**src/rtl/alu_pkg.sv**
```systemverilog
// Shared definitions for the nibble-serial ALU sequencer: FSM encoding and op codes.
package alu_pkg;

    typedef enum logic [1:0] {
        ST_IDLE = 2'd0,
        ST_RUN  = 2'd1,
        ST_DONE = 2'd2
    } state_t;

    localparam logic OP_ADD = 1'b0;
    localparam logic OP_SUB = 1'b1;

endpackage

```
**src/rtl/add4bit.sv**
```systemverilog
// 4-bit carry-lookahead adder slice with group generate/propagate outputs.
module add4bit (
    input  logic [3:0] x,
    input  logic [3:0] y,
    input  logic       c0,
    output logic [3:0] S,
    output logic       c4,
    output logic       Gm,
    output logic       Pm
);

    logic [3:0] w_g;
    logic [3:0] w_p;
    logic [3:0] w_c;

    // Lookahead carries computed directly from generate/propagate terms.
    always_comb begin
        w_g    = x & y;
        w_p    = x ^ y;
        w_c[0] = c0;
        w_c[1] = w_g[0] | (w_p[0] & c0);
        w_c[2] = w_g[1] | (w_p[1] & w_g[0]) | (w_p[1] & w_p[0] & c0);
        w_c[3] = w_g[2] | (w_p[2] & w_g[1]) | (w_p[2] & w_p[1] & w_g[0])
               | (w_p[2] & w_p[1] & w_p[0] & c0);
        Gm     = w_g[3] | (w_p[3] & w_g[2]) | (w_p[3] & w_p[2] & w_g[1])
               | (w_p[3] & w_p[2] & w_p[1] & w_g[0]);
        Pm     = &w_p;
        c4     = Gm | (Pm & c0);
        S      = w_p ^ w_c;
    end

endmodule

```
**src/rtl/nibble_serial_alu_seq.sv**
```systemverilog
// Multi-cycle add/subtract: operands stream LSB-first through one shared 4-bit
// CLA slice, one nibble per cycle, with the carry chained through a register.
module nibble_serial_alu_seq
    import alu_pkg::*;
#(
    parameter int WIDTH = 32
) (
    input  logic             clk,
    input  logic             rst,
    input  logic             start,
    input  logic             op,
    input  logic [WIDTH-1:0] a,
    input  logic [WIDTH-1:0] b,
    output logic             busy,
    output logic             done,
    output logic [WIDTH-1:0] result,
    output logic             cout,
    output logic             overflow,
    output logic             zero
);

    localparam int NNIB  = WIDTH / 4;
    localparam int CNT_W = $clog2(NNIB);
    localparam int IDX_W = CNT_W + 2;
    localparam logic [CNT_W-1:0] LAST_CNT = CNT_W'(NNIB - 1);

    state_t           r_state;
    state_t           w_state_next;
    logic [WIDTH-1:0] r_opa;
    logic [WIDTH-1:0] r_opb;
    logic [WIDTH-1:0] r_result;
    logic [CNT_W-1:0] r_cnt;
    logic             r_carry;
    logic             r_cout;
    logic             r_overflow;
    logic             r_zero;

    logic             w_accept;
    logic             w_last;
    logic [IDX_W-1:0] w_base;
    logic [3:0]       w_x;
    logic [3:0]       w_y;
    logic [3:0]       w_s;
    logic             w_c4;
    // Group generate/propagate are not needed for a single serial slice.
    logic             w_gm_unused;
    logic             w_pm_unused;

    assign w_last = (r_cnt == LAST_CNT);
    assign w_base = {r_cnt, 2'b00};
    assign w_x    = r_opa[w_base +: 4];
    assign w_y    = r_opb[w_base +: 4];

    add4bit u_slice (
        .x  (w_x),
        .y  (w_y),
        .c0 (r_carry),
        .S  (w_s),
        .c4 (w_c4),
        .Gm (w_gm_unused),
        .Pm (w_pm_unused)
    );

    // State register.
    // NOTE: sequential state uses non-blocking (<=) so every flop samples pre-edge values.
    always_ff @(posedge clk or posedge rst) begin
        if (rst) r_state <= ST_IDLE;
        else     r_state <= w_state_next;
    end

    // Next-state, handshake outputs and operand-accept decode.
    // NOTE: every output gets a default first, so no path can infer a latch.
    always_comb begin
        w_state_next = r_state;
        busy         = 1'b0;
        done         = 1'b0;
        w_accept     = 1'b0;
        unique case (r_state)
            ST_IDLE: begin
                if (start) begin
                    w_accept     = 1'b1;
                    w_state_next = ST_RUN;
                end
            end
            ST_RUN: begin
                busy = 1'b1;
                if (w_last) w_state_next = ST_DONE;
            end
            ST_DONE: begin
                done = 1'b1;
                if (start) begin
                    w_accept     = 1'b1;
                    w_state_next = ST_RUN;
                end else begin
                    w_state_next = ST_IDLE;
                end
            end
            default: w_state_next = ST_IDLE;
        endcase
    end

    // Operand latch, nibble-serial datapath and final flag capture.
    // NOTE: the operand registers are reset too, so the slice never sees X after reset.
    always_ff @(posedge clk or posedge rst) begin
        if (rst) begin
            r_opa      <= '0;
            r_opb      <= '0;
            r_result   <= '0;
            r_cnt      <= '0;
            r_carry    <= 1'b0;
            r_cout     <= 1'b0;
            r_overflow <= 1'b0;
            r_zero     <= 1'b0;
        end else if (w_accept) begin
            r_opa <= a;
            r_cnt <= '0;
            unique case (op)
                OP_ADD: begin
                    r_opb   <= b;
                    r_carry <= 1'b0;
                end
                OP_SUB: begin
                    r_opb   <= ~b;
                    r_carry <= 1'b1;
                end
                default: begin
                    r_opb   <= b;
                    r_carry <= 1'b0;
                end
            endcase
        end else if (r_state == ST_RUN) begin
            r_result[w_base +: 4] <= w_s;
            r_carry               <= w_c4;
            if (w_last) begin
                // Counter holds at the last nibble rather than wrapping.
                r_cout     <= w_c4;
                r_overflow <= (r_opa[WIDTH-1] == r_opb[WIDTH-1])
                           && (w_s[3] != r_opa[WIDTH-1]);
                r_zero     <= ({w_s, r_result[WIDTH-5:0]} == '0);
            end else begin
                r_cnt <= r_cnt + 1'b1;
            end
        end
    end

    assign result   = r_result;
    assign cout     = r_cout;
    assign overflow = r_overflow;
    assign zero     = r_zero;

endmodule
```
**config.mk**
```make
export PLATFORM = asap7
export DESIGN_NAME = nibble_serial_alu_seq
export DESIGN_NICKNAME = d
export VERILOG_FILES = /design/src/rtl/alu_pkg.sv /design/src/rtl/add4bit.sv /design/src/rtl/nibble_serial_alu_seq.sv
export SDC_FILE = /design/constraint.sdc
export NUM_CORES = 1
export LEC_CHECK = 0
export BUFFER_PORTS_ARGS = -buffer_cell BUFx4_ASAP7_75t_R
export CORE_UTILIZATION = 40
export CORNER = WC
export DETAILED_ROUTE_END_ITERATION = 16
export SYNTH_ARGS = -nofsm -noshare
export SYNTH_HDL_FRONTEND = slang
export SYNTH_SLANG_ARGS = --single-unit
```
**constraint.sdc**
```tcl
# times in ps, capacitances in fF
create_clock -name clk -period 607 [get_ports clk]
set_input_delay 121.4 -clock clk [delete_from_list [all_inputs] [get_ports clk]]
set_output_delay 121.4 -clock clk [all_outputs]
set_load 2 [all_outputs]
```
**asap7_excerpts/config.mk**
```make
# Some lines of asap7/config.mk
# The design's config.mk overrides what is set with ?=.
export DONT_USE_CELLS          = *x1p*_ASAP7* *xp*_ASAP7*
export DONT_USE_CELLS          += SDF* ICG*
export IO_PLACER_H             ?= M4
export IO_PLACER_V             ?= M5
export MIN_ROUTING_LAYER       ?= M2
export MIN_CLK_ROUTING_LAYER   ?= M4
export MAX_ROUTING_LAYER       ?= M7
```
**asap7_excerpts/tech.lef**
```lef
# Some lines of asap7/lef/asap7_tech_1x_201209.lef
LAYER M1
  TYPE ROUTING ;
  DIRECTION VERTICAL ;
  PITCH 0.036 ;
  WIDTH 0.018 ;
END M1
LAYER M2
  TYPE ROUTING ;
  DIRECTION HORIZONTAL ;
  WIDTH 0.018 ;
  PITCH 0.045 0.036 ;
END M2
LAYER M3
  TYPE ROUTING ;
  DIRECTION VERTICAL ;
  PITCH 0.036 ;
  WIDTH 0.018 ;
END M3
LAYER M4
  TYPE ROUTING ;
  DIRECTION HORIZONTAL ;
  PITCH 0.048 ;
  WIDTH 0.024 ;
END M4
LAYER M5
  TYPE ROUTING ;
  DIRECTION VERTICAL ;
  PITCH 0.048 ;
  WIDTH 0.024 ;
END M5
LAYER M6
  TYPE ROUTING ;
  DIRECTION HORIZONTAL ;
  PITCH 0.064 ;
  WIDTH 0.032 ;
END M6
LAYER M7
  TYPE ROUTING ;
  DIRECTION VERTICAL ;
  PITCH 0.064 ;
  WIDTH 0.032 ;
  TYPE ROUTING ;
  DIRECTION VERTICAL ;
END M7
# Some lines of asap7/lef/asap7sc7p5t_28_R_1x_220121a.lef
SITE asap7sc7p5t
  CLASS CORE ;
  SIZE 0.054 BY 0.270 ;
END asap7sc7p5t
```
**asap7_excerpts/setRC.tcl**
```tcl
# Some lines of asap7/setRC.tcl
# kohm/um and fF/um, for estimates until the routed wires are extracted.
set_layer_rc -layer M2 -resistance 4.62311E-02 -capacitance 1.84542E-01
set_layer_rc -layer M3 -resistance 3.63251E-02 -capacitance 1.53955E-01
set_layer_rc -layer M4 -resistance 2.03083E-02 -capacitance 1.89434E-01
set_layer_rc -layer M5 -resistance 1.93005E-02 -capacitance 1.71593E-01
set_layer_rc -layer M6 -resistance 1.18619E-02 -capacitance 1.76146E-01
set_layer_rc -layer M7 -resistance 1.25311E-02 -capacitance 1.47030E-01
set_wire_rc -signal -resistance 3.23151E-02 -capacitance 1.73323E-01
set_wire_rc -clock -resistance 5.13971E-02 -capacitance 1.44549E-01
```
**asap7_excerpts/cells.lib**
```liberty
/* Excerpt of the cell library that the flow read, with its values unchanged. Cells: for some kinds
   of gate, the type with the most total area after synthesis (run 1). It also covers part of the
   worst setup path after synthesis (run 1). Some of that path's arcs have their delay table, with
   only the index points near the path's slews and loads. Where several tables fit an arc's edges,
   the slowest sets its delay; tables that set no delay on this path are left out. All files have
   the units and conditions of the first. Everything else is left out. */
/* asap7/lib/NLDM/asap7sc7p5t_INVBUF_RVT_SS_nldm_220122.lib.gz */
library (asap7sc7p5t_INVBUF_RVT_SS_nldm_211120) {
  delay_model : table_lookup;
  capacitive_load_unit (1,ff);
  leakage_power_unit : "1pW";
  time_unit : "1ps";
  voltage_unit : "1V";
  nom_temperature : 100;
  nom_voltage : 0.63;
  operating_conditions (PVT_0P63V_100C) {
    process : 1;
    temperature : 100;
    voltage : 0.63;
  }
  lu_table_template (delay_template_7x7_x1) {
    variable_1 : input_net_transition;
    variable_2 : total_output_net_capacitance;
  }
  cell (BUFx6f_ASAP7_75t_R) {
    area : 0.1458;
    pin (Y) {
      direction : output;
      function : "A";
      max_capacitance : 184.32;
      timing () {
        related_pin : "A";
        timing_sense : positive_unate;
        timing_type : combinational;
        cell_fall (delay_template_7x7_x1) {
          index_1 ("20, 40, 80");
          index_2 ("2.88, 5.76");
          values ( \
            "28.8082, 32.1925", \
            "35.6888, 39.0962", \
            "45.8207, 49.4843" \
          );
        }
      }
    }
    pin (A) {
      direction : input;
      capacitance : 1.11924;
    }
  }
  cell (INVx1_ASAP7_75t_R) {
    area : 0.04374;
    pin (Y) {
      direction : output;
      function : "!A";
      max_capacitance : 46.08;
      timing () {
        related_pin : "A";
        timing_sense : negative_unate;
        timing_type : combinational;
        cell_rise (delay_template_7x7_x1) {
          index_1 ("20, 40, 80");
          index_2 ("0.72, 1.44, 2.88");
          values ( \
            "15.21, 20.0288, 29.3156", \
            "20.1677, 26.8262, 36.9058", \
            "26.7299, 36.0015, 49.924" \
          );
        }
      }
    }
    pin (A) {
      direction : input;
      capacitance : 0.578766;
    }
  }
}
/* asap7/lib/NLDM/asap7sc7p5t_OA_RVT_SS_nldm_211120.lib.gz */
library (asap7sc7p5t_OA_RVT_SS_nldm_211120) {
  lu_table_template (delay_template_7x7_x1) {
    variable_1 : input_net_transition;
    variable_2 : total_output_net_capacitance;
  }
  cell (OA211x2_ASAP7_75t_R) {
    area : 0.11664;
    pin (Y) {
      direction : output;
      function : "(A1 * B * C) + (A2 * B * C)";
      max_capacitance : 92.16;
      timing () {
        related_pin : "C";
        timing_sense : positive_unate;
        timing_type : combinational;
        when : "(A1 * A2 * B)";
        cell_fall (delay_template_7x7_x1) {
          index_1 ("10, 20");
          index_2 ("1.44, 2.88");
          values ( \
            "56.8892, 63.1709", \
            "60.2558, 66.5479" \
          );
        }
      }
    }
    pin (A1) {
      direction : input;
      capacitance : 0.452518;
    }
    pin (A2) {
      direction : input;
      capacitance : 0.481403;
    }
    pin (B) {
      direction : input;
      capacitance : 0.364942;
    }
    pin (C) {
      direction : input;
      capacitance : 0.375156;
    }
  }
  cell (OA21x2_ASAP7_75t_R) {
    area : 0.10206;
    leakage_power () {
      value : 2495.68;
    }
    pin (Y) {
      direction : output;
      function : "(A1 * B) + (A2 * B)";
      max_capacitance : 92.16;
    }
    pin (A1) {
      direction : input;
      capacitance : 0.513005;
    }
    pin (A2) {
      direction : input;
      capacitance : 0.542924;
    }
    pin (B) {
      direction : input;
      capacitance : 0.531608;
    }
  }
}
/* asap7/lib/NLDM/asap7sc7p5t_SEQ_RVT_SS_nldm_220123.lib */
library (asap7sc7p5t_SEQ_RVT_SS_nldm_220123) {
  cell (DFFASRHQNx1_ASAP7_75t_R) {
    area : 0.37908;
    leakage_power () {
      value : 4004.39;
    }
    pin (QN) {
      direction : output;
      function : "IQN";
      max_capacitance : 46.08;
    }
    pin (CLK) {
      direction : input;
      capacitance : 0.433982;
    }
    pin (D) {
      direction : input;
      capacitance : 0.527811;
    }
    pin (RESETN) {
      direction : input;
      capacitance : 0.704025;
    }
    pin (SETN) {
      direction : input;
      capacitance : 1.02641;
    }
    ff (IQN,IQNN) {
      clear : "!SETN";
      clocked_on : "CLK";
      next_state : "!D";
      preset : "!RESETN";
    }
  }
}
/* asap7/lib/NLDM/asap7sc7p5t_SIMPLE_RVT_SS_nldm_211120.lib.gz */
library (asap7sc7p5t_SIMPLE_RVT_SS_nldm_211120) {
  lu_table_template (delay_template_7x7_x1) {
    variable_1 : input_net_transition;
    variable_2 : total_output_net_capacitance;
  }
  cell (AND5x1_ASAP7_75t_R) {
    area : 0.11664;
    pin (Y) {
      direction : output;
      function : "(A * B * C * D * E)";
      max_capacitance : 368.64;
      timing () {
        related_pin : "D";
        timing_sense : positive_unate;
        timing_type : combinational;
        cell_rise (delay_template_7x7_x1) {
          index_1 ("80, 160");
          index_2 ("5.76, 11.52");
          values ( \
            "104.178, 141.967", \
            "114.341, 152.516" \
          );
        }
      }
    }
    pin (A) {
      direction : input;
      capacitance : 0.481024;
    }
    pin (B) {
      direction : input;
      capacitance : 0.433086;
    }
    pin (C) {
      direction : input;
      capacitance : 0.431762;
    }
    pin (D) {
      direction : input;
      capacitance : 0.431474;
    }
    pin (E) {
      direction : input;
      capacitance : 0.469494;
    }
  }
  cell (FAx1_ASAP7_75t_R) {
    area : 0.20412;
    pin (CON) {
      direction : output;
      function : "(!A * !B) + (!A * !CI) + (!B * !CI)";
      max_capacitance : 46.08;
    }
    pin (SN) {
      direction : output;
      function : "(A * B * !CI) + (A * !B * CI) + (!A * B * CI) + (!A * !B * !CI)";
      max_capacitance : 46.08;
      timing () {
        related_pin : "B";
        timing_sense : positive_unate;
        timing_type : combinational;
        when : "(A * !CI)";
        cell_rise (delay_template_7x7_x1) {
          index_1 ("20, 40");
          index_2 ("0.72, 1.44, 2.88, 5.76");
          values ( \
            "54.1631, 74.5127, 114.388, 193.05", \
            "60.6575, 80.8915, 120.762, 199.543" \
          );
        }
      }
    }
    pin (A) {
      direction : input;
      capacitance : 1.68142;
    }
    pin (B) {
      direction : input;
      capacitance : 1.83977;
    }
    pin (CI) {
      direction : input;
      capacitance : 1.3961;
    }
  }
  cell (NAND2x1_ASAP7_75t_R) {
    area : 0.08748;
    leakage_power () {
      value : 1019.9;
    }
    pin (Y) {
      direction : output;
      function : "(!A) + (!B)";
      max_capacitance : 46.08;
    }
    pin (A) {
      direction : input;
      capacitance : 0.924899;
    }
    pin (B) {
      direction : input;
      capacitance : 0.924444;
    }
  }
  cell (OR3x1_ASAP7_75t_R) {
    area : 0.08748;
    pin (Y) {
      direction : output;
      function : "(A) + (B) + (C)";
      max_capacitance : 46.08;
      timing () {
        related_pin : "A";
        timing_sense : positive_unate;
        timing_type : combinational;
        cell_fall (delay_template_7x7_x1) {
          index_1 ("10, 20");
          index_2 ("0.72, 1.44, 2.88");
          values ( \
            "41.0128, 46.5391, 55.5728", \
            "43.2267, 48.7517, 57.772" \
          );
        }
      }
    }
    pin (A) {
      direction : input;
      capacitance : 0.549179;
    }
    pin (B) {
      direction : input;
      capacitance : 0.510903;
    }
    pin (C) {
      direction : input;
      capacitance : 0.511424;
    }
  }
}
```
# Yosys cells after proc, flatten, opt, wreduce, memory -nomap -nowiden
# Cells that the tools add are included.
# op_classes
add_sub_neg,2
eq_ne,8
shifts,4
n_mux,16
bitwise_logic,31
n_reduce_logical,10
# ops
op,n
32-bit case mux with 2 select lines,1
32-bit by 6-bit variable part select with 4-bit output,2
32-bit bitwise mux,1
32-bit logical NOT,1
32-bit inverter,1
"4-bit by 7-bit variable shift with 32-bit output, first input constant",1
4-bit by 7-bit variable part select with 32-bit output,1
1-bit AND,15
1-bit bitwise OR,10
3-bit two-way mux,3
4-bit XOR,2
1-bit two-way mux,7
5-bit negation with 7-bit output,1
"2-bit inequality test, second input constant",3
2-bit case mux with 3 select lines,1
2-bit AND reduction,3
4-bit AND,1
2-bit two-way mux,2
4-bit AND reduction,1
"3-bit by 1-bit adder with 3-bit output, second input constant",1
"3-bit equality test, second input constant",1
3-bit AND reduction,1
"2-bit by 1-bit equality test with 1-bit output, second input constant",1
"2-bit equality test, second input constant",1
8 further kinds,9
# totals
regBits,105
input_bits,68
out_inout_bits,37
wordCells,80

# Longest topological paths before layout
# Gate-level depths: netlist (run 1).
# logic_depth
depth_word,9
ltp_mapped,13
ltp_nobuf,11

# Cells and area by module
# Synthesis (run 1) repeated with hierarchy kept, for this count alone.
# unflattened
hier_cells,576
hier_area_um2,84.477
# by_module_without_submodules
mod,instances,cells_per_inst,area_per_inst_um2,seq_area_each_um2
nibble_serial_alu_seq,1,555,81.823,39.803
add4bit,1,21,2.654,0.000

# Least setup slack after synthesis (run 1)
# No wires, ideal clock.
# synth_timing
path_type,register to register
from,register r_cnt[1]
to,register r_zero (netlist: zero)
setup_time_ps,41.0
t_arrival_ps,614.4
required_ps,566.0
slack_ps,-48.4
path_stages_with_launch,12
path_buffers,1
period_less_slack_ps,655.4
cell_sequence,DFFASRHQNx1 BUFx6f OR2x2 OA211x2 AO22x1 OR3x1 INVx1 FAx1 AND5x1 AND4x1 NAND3x1 OAI22x1
# synth_via
elab_chain_len,8
word_cells_on_any_way,23
classes_between,1 x eq/ne; 2 x shift; 18 x bitwise; 2 x reduce/logical
# synth_rtl
element,line,source
start: declaration,nibble_serial_alu_seq.sv:32,logic [CNT_W-1:0] r_cnt;
start signal: assignment,nibble_serial_alu_seq.sv:141,r_cnt <= r_cnt + 1'b1;
32-bit by 6-bit variable part select with 4-bit output (on tied branches),"nibble_serial_alu_seq.sv:51, nibble_serial_alu_seq.sv:52",
4-bit XOR or 4-bit AND (tied branches),"add4bit.sv:19, add4bit.sv:18",
1-bit AND (on tied branches),"add4bit.sv:23, add4bit.sv:24",
"1-bit bitwise OR, or another cell as far along",add4bit.sv:23,w_c[3] = w_g[2] | (w_p[2] & w_g[1]) | (w_p[2] & w_p[1] & w_g[0])
1-bit bitwise OR or 1-bit AND (tied branches),"add4bit.sv:23, add4bit.sv:24",
1-bit bitwise OR,add4bit.sv:24,| (w_p[2] & w_p[1] & w_p[0] & c0);
4-bit XOR,add4bit.sv:29,S = w_p ^ w_c;
32-bit logical NOT,nibble_serial_alu_seq.sv:139,"r_zero <= ({w_s, r_result[WIDTH-5:0]} == '0);"
end signal: assignment,nibble_serial_alu_seq.sv:139,
end: declaration,nibble_serial_alu_seq.sv:36,logic r_zero;
# Several ways; a longest one is shown, not always the timed one.
# A chain may end at the register's enable or synchronous reset.

# Worst setup path after layout (run 1)
# Ends and elaborated chain as after synthesis.

# Cells and area after synthesis (run 1), for the excerpt's cell types
# synth_cells_by_type
cell,n,area_um2
DFFASRHQNx1,105,39.803
OA21x2,89,9.083
NAND2x1,97,8.486
INVx1,67,2.931
OA211x2,13,1.516
OR3x1,12,1.050
BUFx6f,3,0.437
AND5x1,2,0.233
FAx1,1,0.204
other types (28),199,22.584
total,588,86.328

# Slew, load and delay along the worst setup path after synthesis (run 1)
# No wires, ideal clock.
# synth_path_start
path_type,register to register
launch_clk_at_ps,0.0
# synth_path_arcs
cell,pins,edge_in_out,input_slew_ps,load_cap_fF,arc_delay_ps
DFFASRHQNx1,CLK -> QN,rise -> fall,0.0,4.32,112.3
BUFx6f,A -> Y,fall -> fall,73.6,5.24,47.2
OR2x2,B -> Y,fall -> fall,18.8,0.37,34.6
OA211x2,C -> Y,fall -> fall,12.7,0.37,53.1
AO22x1,B1 -> Y,fall -> fall,19.0,0.55,40.0
OR3x1,A -> Y,fall -> fall,16.1,1.46,48.0
INVx1,A -> Y,fall -> rise,26.3,1.84,24.8
FAx1,B -> SN,rise -> rise,32.9,1.94,92.3
AND5x1,D -> Y,rise -> rise,108.1,0.51,73.2
AND4x1,B -> Y,rise -> rise,24.0,1.12,49.2
NAND3x1,C -> Y,rise -> fall,30.3,0.90,19.1
OAI22x1,B1 -> Y,fall -> rise,22.1,0.53,20.6
# synth_path_end
t_arrival_ps,614.4
required_ps,566.0
slack_ps,-48.4

==> results.cfg, run 1 <==
[route]
wire_per_inst_um = 1.96
ant_nets = 0
drt-vias-per-instance = 6.44
routed-via-count = 5897
drtPass1Iterations = 4
drtIter0Drc = 150
wl_um = 1800
drc = 0

[global_route]
grt_max_degree = 88
overflow = 0
top_usage_layer = M2
grtUsageTotal = 0.0791
gr-usage-m2 = 0.182
use_m4 = 0.0208
gr-usage-m3 = 0.158
grt_pass1_wl_um = 2840
grt_pass1_vias = 5579

[yosys]
synth_top_area_cell = DFFASRHQNx1
ys_warn_count = 1
synth_top_area_share = 0.461
synth_seq_cells = 105
synth_seq_area_share = 0.461
synth.most_common_cell = DFFASRHQNx1
synthTopCellsByArea = DFFASRHQNx1 (46%), OA21x2 (11%), NAND2x1 (9.8%)
synthCells = 588
synth_adder_area_share = 0.00388
synth_commonest_cells = DFFASRHQNx1 (105), NAND2x1 (97), OA21x2 (89)
synth_compound_area_frac = 0.213
ys.flop_type = DFFASRHQNx1
synth_area_um2 = 86.3
synth_simple_gate_area_share = 0.180
yosysUniqueCellTypes = 37
synth_xor_area_frac = 0.0726
syn_avg_cell_area_um2 = 0.147
ys_async_sr_fraction = 1.00
synth_comb_area_leader = compound AO/OA/AOI/OAI gates

[clock_network]
root_buffer = BUFx4
cts_sinks = 105
clk_pin_slew_ps = 47
clk_latency_ps = 98
cts_tree = built
cts_hold_buf = 0
cts_buffer_depth = 2
cts-htree-levels = 3
numCtsBuffers = 9

[cells_and_area]
nFillCells = 1097
antennaDiodeCount = 0
fin_nets = 872
area_growth_pct = 23.4
fin_util = 0.499
drive_above_1_share = 0.411

[run]
drv_cap = 0

[power_and_ir_drop]
p_comb_frac = 0.620
switching_share = 0.410
total_power_mw = 1.13
p_leak_nw = 982
power_frac_clock = 0.078
irDropWorstVdd_uv = 4770
switchingPower_mw = 0.465
sequentialPowerShare = 0.302
power.density_nw_per_um2 = 10600
intPower_mw = 0.668

[floorplanning]
start_util = 0.405
dieWidth_um = 16.7
ios = 105
die_h_um = 16.7
rows = 54
dieArea_um2 = 279
core_area_um2 = 213

[setup_path]
reg2reg_to = zero
r2r_cells = 11
r2r_slack_ps = -20
r2r_start = r_cnt[1]
crit_fanout = 6
endpoint_kind = flip-flop
worstSetupPathType = reg -> reg
crit_end = zero
cp.arrival_ps = 693
start_kind = flip-flop
cp-startpoint = r_cnt[1]
cp.required_ps = 673

[placed_design]
io_buffers = 104
hpwl_um = 1370
dp_slack_ps = -21.1
gp_congestion = 0.563

[sta]
setup_ws_ps = -20.5
fin_skew_ps = 7.43
setup_viol = 12
period_needed_ps = 627
fmax_mhz = 1590
min_period_over_period = 1.03
slew_headroom = 0.166
rsz0062_at_grt = true
tightest_slew_ps = 267
slew_viol_final = 0
finalHoldViolCount = 0

[worst_hold_path]
hold_path.class = in -> reg

[run_status]
status = finished, violations left
violations = negative setup slack
==> final cells by class <==
class | instances | area [µm²] | area share
clock inverters | 5 | 0.452 | 0.00424
repair buffers | 134 | 13.3 | 0.124
tie cells | 105 | 4.59 | 0.0431
clock buffers | 11 | 1.30 | 0.0122
well taps | 108 | 3.15 | 0.0296
inverters | 68 | 3.08 | 0.0289
flip-flops and latches | 105 | 39.8 | 0.374
multi-input cells | 380 | 40.9 | 0.384
==> kinds of logic after synthesis <==
group | count (synthesis)
AND/OR/NAND/NOR | 174
AO/OA/AOI/OAI | 163
flip-flops | 105
buffers and inverters | 104
XOR/XNOR | 39
adder cells (fa/ha/maj) | 2
other | 1
==> placed cells by master (no fill, tap or decap), drive strengths merged, types with 5 or more instances in the layout <==
master / netlist / layout
BUF: 36 / 145
DFFASRHQN: 105 / 105
TIEHI: 1 / 105
NAND2: 97 / 97
OA21: 89 / 89
INV: 68 / 73
XOR2: 34 / 34
AO21: 27 / 27
AND2: 20 / 20
AND3: 15 / 15
OA211: 13 / 13
OR3: 12 / 12
NOR2: 12 / 12
AND4: 7 / 7
XNOR2: 5 / 7
AO221: 6 / 6
OA31: 5 / 5
AOI21: 5 / 5
==> repair_timing <==
item	CTS	global route
endpoints found under the setup margin	28	23
setup buffers	2	0
pin swaps	7	4
resized for setup	4	0
gates cloned	2	0
==> worst min path at each step <==
stage | endpoint | start | slack [ps] | cells past startpoint
CTS | r_opa[31] | a[31] | 56 | 2
detailed placement | zero | zero | 87 | 1
global route | r_opa[14] | a[14] | 50 | 2
finish | r_opa[27] | a[27] | 60 | 2
floorplan | zero | zero | 80 | 1
global placement | zero | zero | 86 | 1
==> registers in the layout (all words and copies together) (netlist names) <==
signal / cells
r_opa: 32
r_opb: 32
result: 32
r_cnt: 3
r_state: 2
cout: 1
overflow: 1
r_carry: 1
zero: 1
==> worst max-delay path: stages, from the launching register on <==
cell	delay [ps]
DFFASRHQNx1	128
BUFx3	50
AND2x2	32
AO21x1	31
AO22x1	39
OR3x1	48
INVx1	24
FAx1	78
AND5x1	71
AND4x1	51
NAND3x1	20
OAI22x1	22
==> through the flow <==
stage               area [µm²]  TNS, ps  std cells  hold slack [ps]
floorplan                 91.0     -254        692             80.2
global placement           104     -143        896             86.4
detailed placement         104     -186        896             87.3
CTS                        107     -134        916             55.8
global route               107     -401        916             50.3
finish                     107    -88.6        916             60.4
==> routing by layer <==
layer,share of wire,vias to the layer above,routed length [µm]
M3,0.49,303,883
M7,0,-,0
M1,-,2253,-
M6,0,0,0
M5,0.037,0,66
M2,0.40,3277,712
M4,0.076,64,137
==> power by group through the flow <==
stage | Sequential (mW) | Clock (mW) | Combinational (mW)
4_1_cts | 0.343 | 0.0905 | 0.708
6_report | 0.343 | 0.0886 | 0.703
3_3_place_gp | 0.348 | 0 | 0.672
3_5_place_dp | 0.348 | 0 | 0.676
2_1_floorplan | 0.336 | 0 | 0.559
5_1_grt | 0.348 | 0.0953 | 0.738
No activity file was read; power rests on OpenSTA's default activity.
==> run 2: changes to the inputs <==
Settings changed: CORE_UTILIZATION 40 to 45, PLACE_DENSITY set to 0.67.
==> results.cfg, run 2 (synthesis gave the netlist of run 1 again) <==
[run_status]
status = finished, violations left
violations = negative setup slack

[floorplanning]
rows = 51
start_util = 0.454
die_h_um = 15.9
core_area_um2 = 190
ios = 105
dieArea_um2 = 251
dieWidth_um = 15.9

[sta]
finalHoldViolCount = 0
rsz0062_at_grt = true
tns_ps = -109
setup_ws_ps = -18.6
fmax_mhz = 1600
min_period_over_period = 1.03
period_needed_ps = 626
slew_viol_final = 0
slew_headroom = 0.354
setup_viol = 20
tightest_slew_ps = 207
fin_skew_ps = 8.22

[placed_design]
placed_cell_area_um2 = 105
hpwl_um = 1360
io_buffers = 104
dp_slack_ps = -30.9
gp_congestion = 0.607

[power_and_ir_drop]
intPower_mw = 0.685
sequentialPowerShare = 0.297
power_frac_clock = 0.083
p_leak_nw = 999
total_power_mw = 1.15
switchingPower_mw = 0.465
irDropWorstVdd_uv = 4810
power.density_nw_per_um2 = 10700
switching_share = 0.404
p_comb_frac = 0.620

[setup_path]
crit_fanout = 7
r2r_cells = 11
r2r_slack_ps = -19
start_kind = flip-flop
cp.arrival_ps = 692
cp.required_ps = 674
cpPeakStageDelay_ps = 130
path_cells = BUFx3 > AND2x2 > AO21x1 > AO22x1 > OR3x1 > INVx2 > FAx1 > AND5x1 > AND4x1 > NAND3x1 > OAI22x1
endpoint_kind = flip-flop
r2r_start = r_cnt[1]
path_delay_family = simple AND/OR/NAND/NOR gates
critPathBufInv = 2
worstSetupPathType = reg -> reg
cpMaxStageDelayCell = DFFASRHQNx1
reg2reg_to = zero

[cells_and_area]
area_growth_pct = 24.4
fin_util = 0.564
fin_nets = 883
final_area_um2 = 107
nFillCells = 1059
antennaDiodeCount = 0
drive_above_1_share = 0.421
most-common-layout-cells = BUFx4 (113), DFFASRHQNx1 (105), TIEHIx1 (105), NAND2x1 (97), OA21x2 (89)
final_common_cell = BUFx4

[global_route]
grt_max_degree = 63
overflow = 0
grt_pass1_vias = 5671
grt_pass1_wl_um = 2840
grtUsageTotal = 0.0890

[route]
drtPass1Iterations = 4
drc = 0
routed-via-count = 5969
wl_um = 1780
ant_nets = 0
drt-vias-per-instance = 6.48
wire_per_inst_um = 1.94
drtIter0Drc = 212

[clock_network]
numCtsBuffers = 9
cts_sinks = 105
clk_pin_slew_ps = 43
root_buffer = BUFx4
cts_tree = built
cts-htree-levels = 3
cts_buffer_depth = 2
clk_latency_ps = 99

[worst_hold_path]
hold_path.class = in -> async

[run]
drv_cap = 0
==> run 2: cell count changes in the layout (fill, tap and decap cells not counted), sizes merged <==
cell	before	now
BUF	145	159
INV	73	70
==> run 2: layout make-up <==
type                    instances  area (µm²)  share of cell area
repair buffers                145        14.0               0.131
multi-input cells             380        40.9               0.381
inverters                      68        3.11              0.0289
flip-flops and latches        105        39.8               0.371
clock buffers                  14        1.75              0.0163
well taps                     102        2.97              0.0277
tie cells                     105        4.59              0.0428
clock inverters                 2       0.204             0.00190
==> run 2: worst max path at each step <==
stage	startpoint	end	slack, ps	cells after the start
finish	r_cnt[1]	zero	-19	11
global route	r_cnt[1]	result[11]	-38	12
CTS	r_cnt[1]	zero	-22	11
detailed placement	r_cnt[1]	result[31]	-31	11
global placement	r_cnt[1]	result[31]	-19	11
floorplan	r_cnt[1]	zero	-47	11
==> run 2: power groups by stage <==
stage / registers, mW / clock network, mW / logic (mW)
after floorplan: 0.336 / 0 / 0.559
after global placement: 0.349 / 0 / 0.673
after detailed placement: 0.349 / 0 / 0.679
after CTS: 0.344 / 0.0966 / 0.709
after global routing: 0.347 / 0.101 / 0.747
final: 0.342 / 0.0953 / 0.713
==> run 2: layer usage <==
metal | track usage | vias to the layer above | routed length, µm
M1 | - | 2275 | -
M2 | 0.205 | 3286 | 666
M3 | 0.177 | 349 | 879
M4 | 0.0248 | 59 | 164
M5 | 0.0302 | 0 | 74
M6 | 0 | 0 | 0
M7 | 0 | - | 0
==> run 2: through the flow <==
stage / hold WS, ps / instances
after floorplan: 80.2 / 692
after global placement: 86.0 / 900
after detailed placement: 87.8 / 900
after CTS: 56.6 / 919
after global routing: 50.6 / 921
final: 58.0 / 921
==> run 2: what timing repair did <==
| action | 4_1_cts | 5_1_grt |
|---|---|---|
| gates resized for setup | 5 | 2 |
| setup buffers | 1 | 2 |
| cloned | 2 | 0 |
| hold buffers | 0 | 0 |
| pin swaps | 8 | 10 |
| endpoints found under the setup margin | 29 | 20 |
==> run 3: changes to the inputs <==
Settings changed: PLACE_DENSITY 0.67 to 0.64.
Clock period 607 ps to 708 ps, I/O delays scaled along.
==> results.cfg, run 3 (synthesis gave the netlist of run 1 again) <==
[cells_and_area]
multi_input_area_um2 = 40.5
fin_nets = 853
final_area_um2 = 104
area_growth_pct = 20.9
fin_util = 0.548
nFillCells = 1034
final_common_cell = BUFx4
antennaDiodeCount = 0
most-common-layout-cells = BUFx4 (113), DFFASRHQNx1 (105), TIEHIx1 (105), NAND2x1 (97), OA21x2 (89)
regArea_um2 = 39.8
drive_above_1_share = 0.395

[route]
drc = 0
drtPass1Iterations = 4
wire_per_inst_um = 1.96
routed-via-count = 5855
drt-vias-per-instance = 6.58
drtIter0Drc = 224
wl_um = 1750
ant_nets = 0

[sta]
slew_headroom = 0.0844
tns_ps = 0
period_needed_ps = 681
setup_viol = 0
fmax_mhz = 1470
finalHoldViolCount = 0
rsz0062_at_grt = false
fin_skew_ps = 8.58
min_period_over_period = 0.962
tightest_slew_ps = 293
slew_viol_final = 0

[setup_path]
r2r_slack_ps = 27
crit_fanout = 15
endpoint_kind = flip-flop
cp.arrival_ps = 749
worstSetupPathType = reg -> reg
cp.required_ps = 775
start_kind = flip-flop

[global_route]
grt_pass1_vias = 5542
grt_max_degree = 98
grt_pass1_wl_um = 2800
top_usage_layer = M2
grtUsageTotal = 0.0882
use_m4 = 0.0202
gr-usage-m3 = 0.178
gr-usage-m2 = 0.207
overflow = 0

[power_and_ir_drop]
p_comb_frac = 0.605
p_leak_nw = 950
total_power_mw = 0.928
power.density_nw_per_um2 = 8890
switching_share = 0.405
intPower_mw = 0.552
power_frac_clock = 0.077
switchingPower_mw = 0.375
irDropWorstVdd_uv = 5250
sequentialPowerShare = 0.318

[floorplanning]
core_area_um2 = 190
rows = 51
die_h_um = 15.9
dieArea_um2 = 251
dieWidth_um = 15.9
start_util = 0.454
ios = 105

[clock_network]
numCtsBuffers = 9
root_buffer = BUFx4
clk_latency_ps = 98
cts_sinks = 105
cts_hold_buf = 0
cts_resized = 0
clk_pin_slew_ps = 44
cts_buffer_depth = 2
cts-htree-levels = 3
cts_setup_buffers = 0
cts_tree = built

[placed_design]
io_buffers = 104
gp_congestion = 0.587
placed_cell_area_um2 = 103
hpwl_um = 1330

[worst_hold_path]
hold_path.class = in -> reg

[run_status]
status = completed

[run]
drv_cap = 0
run 3: cell count changes in the layout (fill, tap and decap cells not counted), sizes merged:
| cell | change |
|---|---|
| XNOR2 | -2 |
| BUF | -29 |
run 3: worst paths after layout:
| check | depth (start not counted) | end | startpoint |
|---|---|---|---|
| max in group asynchronous | 3 | r_opa[10] | rst |
| max reg2reg | 11 | result[19] | r_cnt[0] |
| max | 11 | result[19] | r_cnt[0] |
| min reg2reg | 1 | zero | zero |
| min | 2 | r_opa[19] | a[19] |
| min in group asynchronous | 2 | result[5] | rst |
run 3: worst max-delay path, cell delays in order (launching register included):
cell and delay [ps]:
DFFASRHQNx1 140, INVx3 60, AND2x2 58, AO32x1 41, OR3x1 36, INVx1 23
FAx1 45, AND3x1 55, OA31x2 42, XNOR2x2 82, NAND2x1 32, OA21x2 35
run 3: power by group through the flow:
stage / Sequential, mW / Combinational [mW] / Clock (mW)
2_1_floorplan: 0.289 / 0.478 / 0
3_3_place_gp: 0.300 / 0.558 / 0
3_5_place_dp: 0.299 / 0.563 / 0
4_1_cts: 0.295 / 0.565 / 0.0731
5_1_grt: 0.300 / 0.591 / 0.0768
6_report: 0.295 / 0.562 / 0.0715
run 3: final cells by class:
class / instances / area share
multi-input combinational: 378 / 0.388
sequential: 105 / 0.381
timing repair buffer: 117 / 0.114
tie: 105 / 0.0440
inverter: 68 / 0.0292
tap: 102 / 0.0285
clock buffer: 13 / 0.0138
clock inverter: 2 / 0.00140
run 3: layer usage:
layer	wire [µm]	share of wire
M2	704	0.40
M5	62	0.036
M3	864	0.49
M6	0	0
M4	114	0.065
M7	0	0
run 3: through the flow:
step                      hold WS, ps  setup slack [ps]  std cells
after CTS                        78.7              30.8        890
after floorplan                  80.2              52.6        692
after detailed placement         86.4              41.9        875
after global placement           83.9              53.2        875
after global routing             73.7              3.17        890
final                            81.7              26.9        890
